===== src/rtl/stall_ctrl.sv =====
// Per-stage stall vector generator plus the multi-cycle EX hold FSM for the five-stage core.
// Optional consecutive-stall watchdog is compiled in with `define STALL_WDOG_EN.
module stall_ctrl #(
    parameter int unsigned MC_CNT_W   = 6,
    parameter int unsigned WDOG_LIMIT = 255
) (
    input  logic                clk,
    input  logic                rst,
    input  logic                stallreq_if,
    input  logic                stallreq_id,
    input  logic                stallreq_mem,
    input  logic                mc_start,
    input  logic [MC_CNT_W-1:0] mc_cycles,
    input  logic                mc_cancel,
    input  logic                flush,
    output logic [5:0]          stall,
    output logic                mc_busy,
    output logic                mc_done,
    output logic                stall_timeout
);

    typedef enum logic [1:0] {
        StIdle,
        StBusy,
        StDone
    } state_e;

    state_e              r_state;
    state_e              w_state_d;
    logic [MC_CNT_W-1:0] r_cnt;
    logic [MC_CNT_W-1:0] w_cnt_d;
    logic                w_mc_hold;

    assign w_mc_hold = ((r_state == StIdle) && mc_start && (mc_cycles != '0)) ||
                       (r_state == StBusy);

    always_comb begin
        stall = 6'b000000;
        if (!rst) begin
            stall = 6'b000000;
        end else if (flush) begin
            stall = 6'b000000;
        end else if (stallreq_mem) begin
            stall = 6'b011111;
        end else if (w_mc_hold) begin
            stall = 6'b001111;
        end else if (stallreq_id) begin
            stall = 6'b000111;
        end else if (stallreq_if) begin
            stall = 6'b000011;
        end
    end

    always_comb begin
        w_state_d = r_state;
        w_cnt_d   = r_cnt;
        if (flush || mc_cancel) begin
            w_state_d = StIdle;
            w_cnt_d   = '0;
        end else begin
            unique case (r_state)
                StIdle: begin
                    if (mc_start && (mc_cycles > MC_CNT_W'(1))) begin
                        w_state_d = StBusy;
                        w_cnt_d   = mc_cycles - MC_CNT_W'(1);
                    end else if (mc_start && (mc_cycles == MC_CNT_W'(1))) begin
                        w_state_d = StDone;
                    end
                end
                StBusy: begin
                    // The unit keeps computing through MEM stalls, so no stall gating here.
                    w_cnt_d = r_cnt - MC_CNT_W'(1);
                    if (r_cnt == MC_CNT_W'(1)) begin
                        w_state_d = StDone;
                    end
                end
                StDone: begin
                    if (!stallreq_mem) begin
                        w_state_d = StIdle;
                    end
                end
                default: begin
                    w_state_d = StIdle;
                    w_cnt_d   = '0;
                end
            endcase
        end
    end

    always_ff @(posedge clk) begin
        if (!rst) begin
            r_state <= StIdle;
            r_cnt   <= '0;
        end else begin
            r_state <= w_state_d;
            r_cnt   <= w_cnt_d;
        end
    end

    assign mc_busy = (r_state != StIdle);
    assign mc_done = (r_state == StDone);

`ifdef STALL_WDOG_EN
    localparam logic [15:0] WdogLast = 16'(WDOG_LIMIT - 1);

    logic [15:0] r_wdog_cnt;
    logic        w_wdog_hit;

    // Pulse in the cycle that completes the run; the counter restarts from zero after it.
    assign w_wdog_hit    = (stall != 6'b000000) && (r_wdog_cnt == WdogLast);
    assign stall_timeout = w_wdog_hit;

    always_ff @(posedge clk) begin
        if (!rst) begin
            r_wdog_cnt <= '0;
        end else if ((stall == 6'b000000) || w_wdog_hit) begin
            r_wdog_cnt <= '0;
        end else begin
            r_wdog_cnt <= r_wdog_cnt + 16'd1;
        end
    end
`else
    logic w_unused_wdog;
    assign w_unused_wdog = ^WDOG_LIMIT;
    assign stall_timeout = 1'b0;
`endif

endmodule


===== config.mk =====
export PLATFORM = asap7
export DESIGN_NAME = stall_ctrl
export DESIGN_NICKNAME = d
export VERILOG_FILES = /design/src/rtl/stall_ctrl.sv
export SDC_FILE = /design/constraint.sdc
export NUM_CORES = 1
export LEC_CHECK = 0
export ABC_CLOCK_PERIOD_IN_PS = 700
export BUFFER_PORTS_ARGS = -buffer_cell BUFx2_ASAP7_75t_R
export CORE_UTILIZATION = 50
export CORNER = WC
export CTS_BUF_LIST = BUFx4_ASAP7_75t_R BUFx8_ASAP7_75t_R BUFx16f_ASAP7_75t_R
export CTS_CLUSTER_SIZE = 14
export DETAILED_ROUTE_END_ITERATION = 12
export PLACE_DENSITY = 0.83
export SYNTH_ARGS = -nofsm -noshare
export SYNTH_HDL_FRONTEND = slang
export SYNTH_SLANG_ARGS = --single-unit

===== constraint.sdc =====
# times in ps, capacitances in fF
create_clock -name clk -period 700 [get_ports clk]
set_input_delay 210 -clock clk [delete_from_list [all_inputs] [get_ports clk]]
set_output_delay 210 -clock clk [all_outputs]
set_load 2 [all_outputs]

==> results of run 1 <==
how the worst min path moves through the flow:
stage          slack [ps]        to  startpoint  depth (start not counted)
6_report              115  r_cnt[2]    r_cnt[2]                          2
5_1_grt               118  r_cnt[5]    r_cnt[5]                          2
4_1_cts               114  r_cnt[5]    r_cnt[5]                          2
3_5_place_dp          113  r_cnt[5]    r_cnt[5]                          2
3_3_place_gp          111  r_cnt[5]    r_cnt[5]                          2
2_1_floorplan         112  r_cnt[4]    r_cnt[4]                          2
flip-flops by register name, summed over array words and instances (netlist names):
register	cells
r_state	2
r_cnt	6
kinds of logic (layout without fill, tap and decap cells):
| family | count (synthesis) | after routing | share of synthesized area |
|---|---|---|---|
| AOI/OAI and AO/OA | 29 | 29 | 0.291 |
| xor gates and xnor gates | 4 | 4 | 0.0630 |
| DFF | 8 | 8 | 0.224 |
| other | 1 | 2 | 0.00420 |
| buffers and inverters | 21 | 41 | 0.123 |
| and+or+nand+nor | 32 | 32 | 0.294 |
per-stage QoR:
| step | cells | instance area, sq um |
|---|---|---|
| after detailed placement | 145 | 12.6 |
| after CTS | 148 | 12.9 |
| after global placement | 145 | 12.6 |
| after global routing | 148 | 12.9 |
| after floorplan | 96 | 10.5 |
| final | 148 | 12.9 |
area by class of cell:
class,count,area share
Multi-Input combinational cell,65,0.525
Sequential cell,8,0.181
Timing Repair Buffer,26,0.147
Tap cell,32,0.0726
Inverter,12,0.0431
Clock buffer,3,0.0238
Tie cell,2,0.00680
tightest hold or removal path: cells and delay by family (launching register included):
family,cells,cell delay (ps)
AOI/OAI and AO/OA,1,34
buffers and inverters,1,16
DFF,1,83
placed cells by master, fill, tap and decap left out, drive strengths merged, types with 2 or more instances in the layout:
cell,count
AND2,10
AOI21,3
AND3,5
BUF,29
AO32,6
OR3,2
OR5,2
INV,12
AND4,2
OR2,3
NAND2,5
AO21,11
OA211,2
OA21,5
XNOR2,4
DFFHQN,8
TIELO,2
layer usage:
layer | track usage | up-vias | part of all wire
M4 | 0.0347 | 17 | 0.12
M6 | 0 | 0 | 0
M3 | 0.120 | 77 | 0.47
M5 | 0.0304 | 0 | 0.085
M1 | - | 370 | -
M7 | 0 | - | 0
M2 | 0.124 | 489 | 0.32
power groups by stage:
| stage | logic (mW) | clock network [mW] | registers (mW) |
|---|---|---|---|
| after global routing | 0.00970 | 0.0100 | 0.0115 |
| after detailed placement | 0.00924 | 0 | 0.0118 |
| after CTS | 0.00926 | 0.00967 | 0.0115 |
| after global placement | 0.00909 | 0 | 0.0118 |
| final | 0.00929 | 0.00959 | 0.0115 |
| after floorplan | 0.00673 | 0 | 0.0118 |
==> impl_metrics.json, run 1 <==
{
  "finalPower_mw": 0.0304,
  "rows": 16,
  "outcome": "completed",
  "htree_levels": 1,
  "synth_top_area_cell": "DFFHQNx1",
  "crit_path_start": "mc_cycles[4]",
  "rr_worst_depth": 4,
  "place_ws_ps": 9.14,
  "wl_m4_microns": 25,
  "seqPwrFrac": 0.379,
  "cts_sinks": 8,
  "path_buf_inv": 2,
  "synthFlopType": "DFFHQNx1",
  "fin_worst_skew_ps": 1.82,
  "fin_crit_ps": 690,
  "cts-buffers-inserted": 3,
  "syn_to_final_growth_pct": 23.5,
  "grt_pass1_wl_microns": 343,
  "avgViaCountPerCell": 6.44,
  "grt_max_degree": 10,
  "gp_congestion": 0.470,
  "p_clk_frac": 0.316,
  "cts_tree": "done",
  "ys_seq_elements": 8,
  "fmax_ghz": 1.45,
  "syn_avg_cell_area_sq_um": 0.110,
  "max-clock-path-buffers": 2,
  "start_util": 0.531,
  "holdCritPathClass": "flop to flop",
  "hpwl_microns": 175,
  "die_h_microns": 6.56,
  "async_reset_ff_frac": 0,
  "gr-total-overflow": 0,
  "period_share": 0.986,
  "finalHoldViolCount": 0,
  "final-seq-area_sq_um": 2.33,
  "crit_type": "input pin to output port",
  "slowest_stage": "OR5x1",
  "synth_area_sq_um": 10.4,
  "grt.total_usage": 0.0628,
  "cts_resized": 0,
  "path_max_fanout": 3,
  "num_io_pins": 23,
  "r2r_setup_slack_ps": 378,
  "cp.arrival_ps": 480,
  "worst_slew_pin_slew_ps": 94.7,
  "drive_gt1_frac": 0.491,
  "nets": 132,
  "cp.required_ps": 490,
  "path_clk_slew_ps": 19,
  "internal_power_mw": 0.0222,
  "netSwitchingFraction": 0.265,
  "max_stage_delay_ps": 77,
  "final_core_util": 0.656,
  "setup_violations": 0,
  "timing.rr.end": "r_cnt[5]",
  "critPathCapture": "stall[0]",
  "drtPass1Iterations": 2,
  "route.detailed.drc": 0,
  "cts_hold_buf": 0,
  "yosys-top-cells-count": "AO21x1 (11), AND2x2 (10), INVx1 (10), DFFHQNx1 (8), AO32x1 (6)",
  "wire_per_inst_microns": 1.43,
  "yosysUniqueCellTypes": 27,
  "maxCapViolCount": 0,
  "rsz0062_at_grt": "no",
  "ys_warn_count": 1,
  "relSlewSlack": 0.704,
  "clk_latency_ps": 66,
  "antenna_cells": 0,
  "cp-start-kind": "input pin",
  "syn-instance-count": 95,
  "num-fill-cells": 121,
  "fin_tns_setup_ps": 0,
  "netlist.area_leader.share": 0.224,
  "wl_m3_microns": 100,
  "clockRootBuffer": "BUFx4",
  "worst-path-stages": 6,
  "die-area_sq_um": 43.1,
  "cp_cell_sequence": "BUFx2, OR5x1, OA21x2, OR3x1, OA21x2, BUFx2",
  "p_switching_mw": 0.00806,
  "r2r_start": "r_state[0]",
  "drt_wl_total_microns": 212,
  "cts_setup_buffers": 0,
  "synth_area_leaders": "DFFHQNx1 (22%), AO21x1 (9.2%), AND2x2 (8.4%)",
  "power.density_mw_per_mm2": 2360,
  "worst_slack_ps": 9.67,
  "slew_viol_final": 0,
  "path_delay_family": "simple AND/OR/NAND/NOR gates",
  "core_area_sq_um": 19.6,
  "ant_nets": 0,
  "m2Wirelength_microns": 67,
  "io_buffers": 20,
  "synth.most_common_cell": "AO21x1",
  "p_comb_frac": 0.306,
  "p_leak_nw": 156,
  "die_x_microns": 6.56,
  "multi_input_area_sq_um": 6.75,
  "drtIter0Drc": 12,
  "route.vias.total": 953,
  "ys_seq_area_frac": 0.224,
  "crit_path_end_kind": "output port",
  "hold_ws_ps": 115,
  "ir_worst_vdd_mv": 1.06,
  "grt_pass1_vias": 857
}
No activity file was read; power rests on OpenSTA's default activity.
==> run 2: changes to the inputs <==
Settings changed: ABC_AREA set to 1, PLACE_DENSITY 0.83 to 0.81.
==> run 2 against run 1 <==
  * Global-route usage shrank 0.25 points
  * Clock power rose by 3.3%
  * Worst hold slack got worse by 2.6 ps
  * Largest power group unchanged
==> impl_metrics.json, run 2 <==
{
  "outcome": "completed",
  "syn-instance-count": 115,
  "path_max_fanout": 3,
  "synthFlopType": "DFFHQNx1",
  "antenna_cells": 0,
  "max-clock-path-buffers": 2,
  "fin_crit_ps": 657,
  "route.detailed.drc": 0,
  "finalPower_mw": 0.0322,
  "rows": 17,
  "power.density_mw_per_mm2": 2240,
  "route.vias.total": 979,
  "crit_type": "input pin to output port",
  "synth_top_area_cell": "DFFHQNx1",
  "synth_area_leaders": "DFFHQNx1 (19%), NOR2x1 (14%), AOI21x1 (13%)",
  "cts_sinks": 8,
  "path_clk_slew_ps": 21,
  "drt_wl_total_microns": 216,
  "crit_path_end_kind": "output port",
  "gp_congestion": 0.485,
  "netSwitchingFraction": 0.324,
  "die-area_sq_um": 47.7,
  "place_inst": 165,
  "gr-total-overflow": 0,
  "clockRootBuffer": "BUFx4",
  "drive_gt1_frac": 0.291,
  "cp.required_ps": 490,
  "ys_warn_count": 1,
  "syn_to_final_growth_pct": 19.0,
  "p_clk_frac": 0.308,
  "synth.most_common_cell": "INVx1",
  "num_io_pins": 23,
  "largest_register": "r_cnt",
  "internal_power_mw": 0.0216,
  "holdCritPathClass": "flop to flop",
  "die_h_microns": 6.91,
  "rsz0062_at_grt": "no",
  "relSlewSlack": 0.375,
  "p_switching_mw": 0.0104,
  "cp-start-kind": "input pin",
  "async_reset_ff_frac": 0,
  "hpwl_microns": 193,
  "largest_reg_flops": 6,
  "ant_nets": 0,
  "stdcell_count": 168,
  "setup_violations": 0,
  "start_util": 0.541,
  "finalHoldViolCount": 0,
  "htree_levels": 1,
  "nets": 150,
  "period_share": 0.938,
  "drtPass1Iterations": 2,
  "grt.total_usage": 0.0604,
  "synth_area_sq_um": 12.1,
  "maxCapViolCount": 0,
  "p_comb_frac": 0.333,
  "reg_top3": "r_cnt x6, r_state x2",
  "cts_hold_buf": 0,
  "die_x_microns": 6.91,
  "yosys-top-cells-count": "INVx1 (20), NOR2x1 (19), AOI21x1 (13), OAI21x1 (13), AND2x2 (9)",
  "yosysUniqueCellTypes": 20,
  "slew_viol_final": 0,
  "fmax_ghz": 1.52,
  "cts_setup_buffers": 0,
  "grt_pass1_vias": 946,
  "ys_seq_area_frac": 0.193,
  "p_leak_nw": 157,
  "avgViaCountPerCell": 5.83,
  "cp.arrival_ps": 447,
  "worst_slew_pin_slew_ps": 200,
  "netlist.area_leader.share": 0.193,
  "seqPwrFrac": 0.359,
  "grt_max_degree": 13,
  "io_buffers": 20,
  "wire_per_inst_microns": 1.29,
  "clk_latency_ps": 66,
  "ys_seq_elements": 8,
  "final_cell_mix": "INVx1 (20), BUFx2 (20), NOR2x1 (19)",
  "grt_pass1_wl_microns": 381,
  "cts_resized": 0,
  "fin_tns_setup_ps": 0,
  "core_area_sq_um": 22.3,
  "fin_worst_skew_ps": 1.72,
  "syn_avg_cell_area_sq_um": 0.105,
  "cts_tree": "done",
  "ir_worst_vdd_mv": 0.948,
  "cts-buffers-inserted": 3,
  "drtIter0Drc": 3,
  "final_core_util": 0.643
}
[run 2: cell count changes after synthesis, moves of 3 or more]
cell and delta:
NOR2x1 +18, OAI21x1 +13, AOI21x1 +10, INVx1 +10, AO32x1 -6, AO21x1 -5
BUFx3 -5, OR2x2 -3, XNOR2x2 -3
[run 2: area by class of cell]
class	instances	area, sq um
fill	146	7.96
clock buffer	3	0.306
multi-input combinational	80	8.19
timing repair buffer	20	1.46
inverter	21	0.977
sequential	8	2.33
tie	2	0.0875
tap	34	0.991
[run 2: power groups by stage]
stage | combinational (mW) | sequential [mW] | clock, mW
floorplan | 0.00883 | 0.0119 | 0
global placement | 0.0106 | 0.0119 | 0
detailed placement | 0.0108 | 0.0119 | 0
CTS | 0.0108 | 0.0116 | 0.00997
global route | 0.0113 | 0.0116 | 0.0104
finish | 0.0107 | 0.0116 | 0.00991
[run 2: critical path, cell delays in order]
cell and delay [ps]:
BUFx2 26, NOR2x1 23, AND2x2 38, NAND2x1 23, AO21x1 39, NOR2x1 26
AOI21x1 24, BUFx2 37
[run 2: per-stage QoR]
stage / hold WS (ps) / area, sq um / worst slack [ps]
after floorplan: 103 / 12.1 / 72.5
after global placement: 109 / 14.0 / 50.9
after detailed placement: 111 / 14.0 / 43.8
after CTS: 112 / 14.3 / 43.6
after global routing: 117 / 14.3 / 31.8
final: 112 / 14.3 / 43.1
[run 2: cells by family (layout without fill, tap and decap cells)]
logic type / Yosys count / after routing / synth area share
buf+inv: 26 / 44 / 0.123
other cells: 1 / 2 / 0.00363
xor+xnor: 1 / 1 / 0.0133
flops: 8 / 8 / 0.193
simple gates: 42 / 42 / 0.322
compound gates: 37 / 37 / 0.345
[run 2: path summary, 6_finish.rpt]
| check | startpoint | endpoint | slack [ps] | depth (start not counted) |
|---|---|---|---|---|
| worst min register to register | r_state[1] | r_state[1] | 112 | 1 |
| worst max register to register | r_state[1] | r_cnt[1] | 305 | 5 |
| worst max-delay path | mc_cycles[3] | stall[0] | 43 | 8 |
| worst min-delay path | r_state[1] | r_state[1] | 112 | 1 |
[run 2: metal layers]
layer / wire [microns] / global-route usage / vias up / part of all wire
M1: - / - / 399 / -
M5: 14 / 0.0368 / 0 / 0.065
M6: 0 / 0 / 0 / 0
M3: 104 / 0.117 / 44 / 0.48
M2: 80 / 0.121 / 517 / 0.37
M4: 17 / 0.0214 / 19 / 0.079
M7: 0 / 0 / - / 0
==> run 3: changes to the inputs <==
Settings changed: CTS_BUF_LIST BUFx4_ASAP7_75t_R BUFx8_ASAP7_75t_R BUFx16f_ASAP7_75t_R to BUFx2_ASAP7_75t_R.
==> run 3 against run 2 <==
  * Via count shrank 0.61%
  * Clock-buffer cell count is the same
  * Combinational power barely moved
  * Sequential power barely moved
  * Clock skew grew 1.4 ps
  * Critical path type unchanged
  * Critical endpoint unchanged
  * Largest power group unchanged
  * Highest routed layer unchanged
==> impl_metrics.json, run 3 (same netlist as run 2, synthesis figures left out) <==
{
  "outcome": "completed",
  "largest_reg_flops": 6,
  "die_h_microns": 6.91,
  "largest_register": "r_cnt",
  "maxCapViolCount": 0,
  "final_cell_mix": "BUFx2 (23), INVx1 (20), NOR2x1 (19)",
  "use_m3": 0.117,
  "nets": 150,
  "slew_viol_final": 0,
  "rows": 17,
  "ir_worst_vdd_mv": 0.818,
  "finalInstanceArea_sq_um": 14.3,
  "drtIter0Drc": 5,
  "m2Wirelength_microns": 78,
  "cp-start-kind": "input pin",
  "hpwl_microns": 193,
  "start_util": 0.541,
  "finalHoldViolCount": 0,
  "max_stage_delay_ps": 39,
  "fin_worst_skew_ps": 3.14,
  "finalPower_mw": 0.0296,
  "use_m2": 0.121,
  "cts_sinks": 8,
  "cts_hold_buf": 0,
  "place_ws_ps": 43.8,
  "cp.arrival_ps": 447,
  "relSlewSlack": 0.376,
  "antenna_cells": 0,
  "die_x_microns": 6.91,
  "num-fill-cells": 147,
  "worstHoldStart": "r_state[1]",
  "power.density_mw_per_mm2": 2080,
  "min_path_cells": 1,
  "wl_m4_microns": 17,
  "ant_nets": 0,
  "hold_end": "r_state[1]",
  "busiest_layer": "M2",
  "route.detailed.drc": 0,
  "crit_type": "input pin to output port",
  "num_io_pins": 23,
  "drtPass1Iterations": 2,
  "gr-total-overflow": 0,
  "slowest_stage": "AO21x1",
  "timing.rr.end": "r_cnt[1]",
  "path_buf_inv": 2,
  "wl_m3_microns": 105,
  "placed_cell_area_sq_um": 14.0,
  "fin_crit_ps": 657,
  "max-clock-path-buffers": 2,
  "htree_levels": 1,
  "final_common_cell": "BUFx2",
  "syn_to_final_growth_pct": 18.3,
  "grt_pass1_vias": 948,
  "drive_gt1_frac": 0.291,
  "cts_setup_buffers": 0,
  "p_leak_nw": 155,
  "fmax_ghz": 1.52,
  "worst_slack_ps": 43.2,
  "r2r_setup_slack_ps": 301,
  "period_share": 0.938,
  "grt.total_usage": 0.0610,
  "gp_congestion": 0.485,
  "path_max_fanout": 3,
  "grt_pass1_wl_microns": 383,
  "avgViaCountPerCell": 5.79,
  "grtUsagem4": 0.0214,
  "cts-buffers-inserted": 3,
  "drt_wl_total_microns": 217,
  "io_buffers": 20,
  "r2r_start": "r_state[1]",
  "clk_latency_ps": 56,
  "cts_tree": "done",
  "reg_top3": "r_cnt x6, r_state x2",
  "die-area_sq_um": 47.7,
  "cts_resized": 0,
  "path_clk_slew_ps": 26,
  "grt_max_degree": 13,
  "worst_slew_pin_slew_ps": 200,
  "rr_worst_depth": 5,
  "path_delay_family": "simple AND/OR/NAND/NOR gates",
  "clockRootBuffer": "BUFx2",
  "wire_per_inst_microns": 1.29,
  "cp_cell_sequence": "BUFx2, NOR2x1, AND2x2, NAND2x1, AO21x1, NOR2x1, AOI21x1, BUFx2",
  "fin_tns_setup_ps": 0,
  "rsz0062_at_grt": "no",
  "cp.required_ps": 490,
  "holdCritPathClass": "flop to flop",
  "route.vias.total": 973,
  "crit_path_end_kind": "output port",
  "core_area_sq_um": 22.3,
  "setup_violations": 0
}
-- run 3: how the worst max path moves through the flow --
stage	from	end	slack [ps]	cells after the start
2_1_floorplan	mc_cycles[2]	stall[1]	73	7
3_3_place_gp	mc_cycles[3]	stall[1]	51	8
3_5_place_dp	mc_cycles[3]	stall[0]	44	8
4_1_cts	mc_cycles[3]	stall[0]	44	8
5_1_grt	mc_cycles[3]	stall[0]	32	8
6_report	mc_cycles[3]	stall[0]	43	8
-- run 3: power by group --
part	leakage [nW]	switching [mW]	internal, mW
logic	131	0.00615	0.00445
registers	20.7	0.000391	0.0111
clock network	2.83	0.00393	0.00342
total	155	0.0105	0.0190
-- run 3: per-stage QoR --
step                      hold WS [ps]   util  cells
after global placement             109  0.629    165
final                              112  0.639    168
after floorplan                    103      -    116
after global routing               117  0.639    168
after CTS                          112  0.639    168
after detailed placement           111  0.629    165
-- run 3: final cells by class --
cell class	count	area [sq um]	share of cell area
multi-input combinational	80	8.19	0.575
tap	34	0.991	0.0695
timing repair buffer	20	1.46	0.102
sequential	8	2.33	0.164
inverter	21	0.977	0.0685
clock buffer	3	0.219	0.0153
tie	2	0.0875	0.00613
-- run 3: layer usage --
metal,vias to the layer above,share of wire
M1,399,-
M6,0,0
M3,48,0.48
M5,0,0.069
M4,18,0.078
M2,508,0.36
M7,-,0
-- run 3: worst reg2reg max path, stage by stage, from the launching register on --
cell and delay (ps):
DFFHQNx1 118, NAND2x2 64, INVx5 27, AOI21x1 98, OAI21x1 43, AOI21x1 25
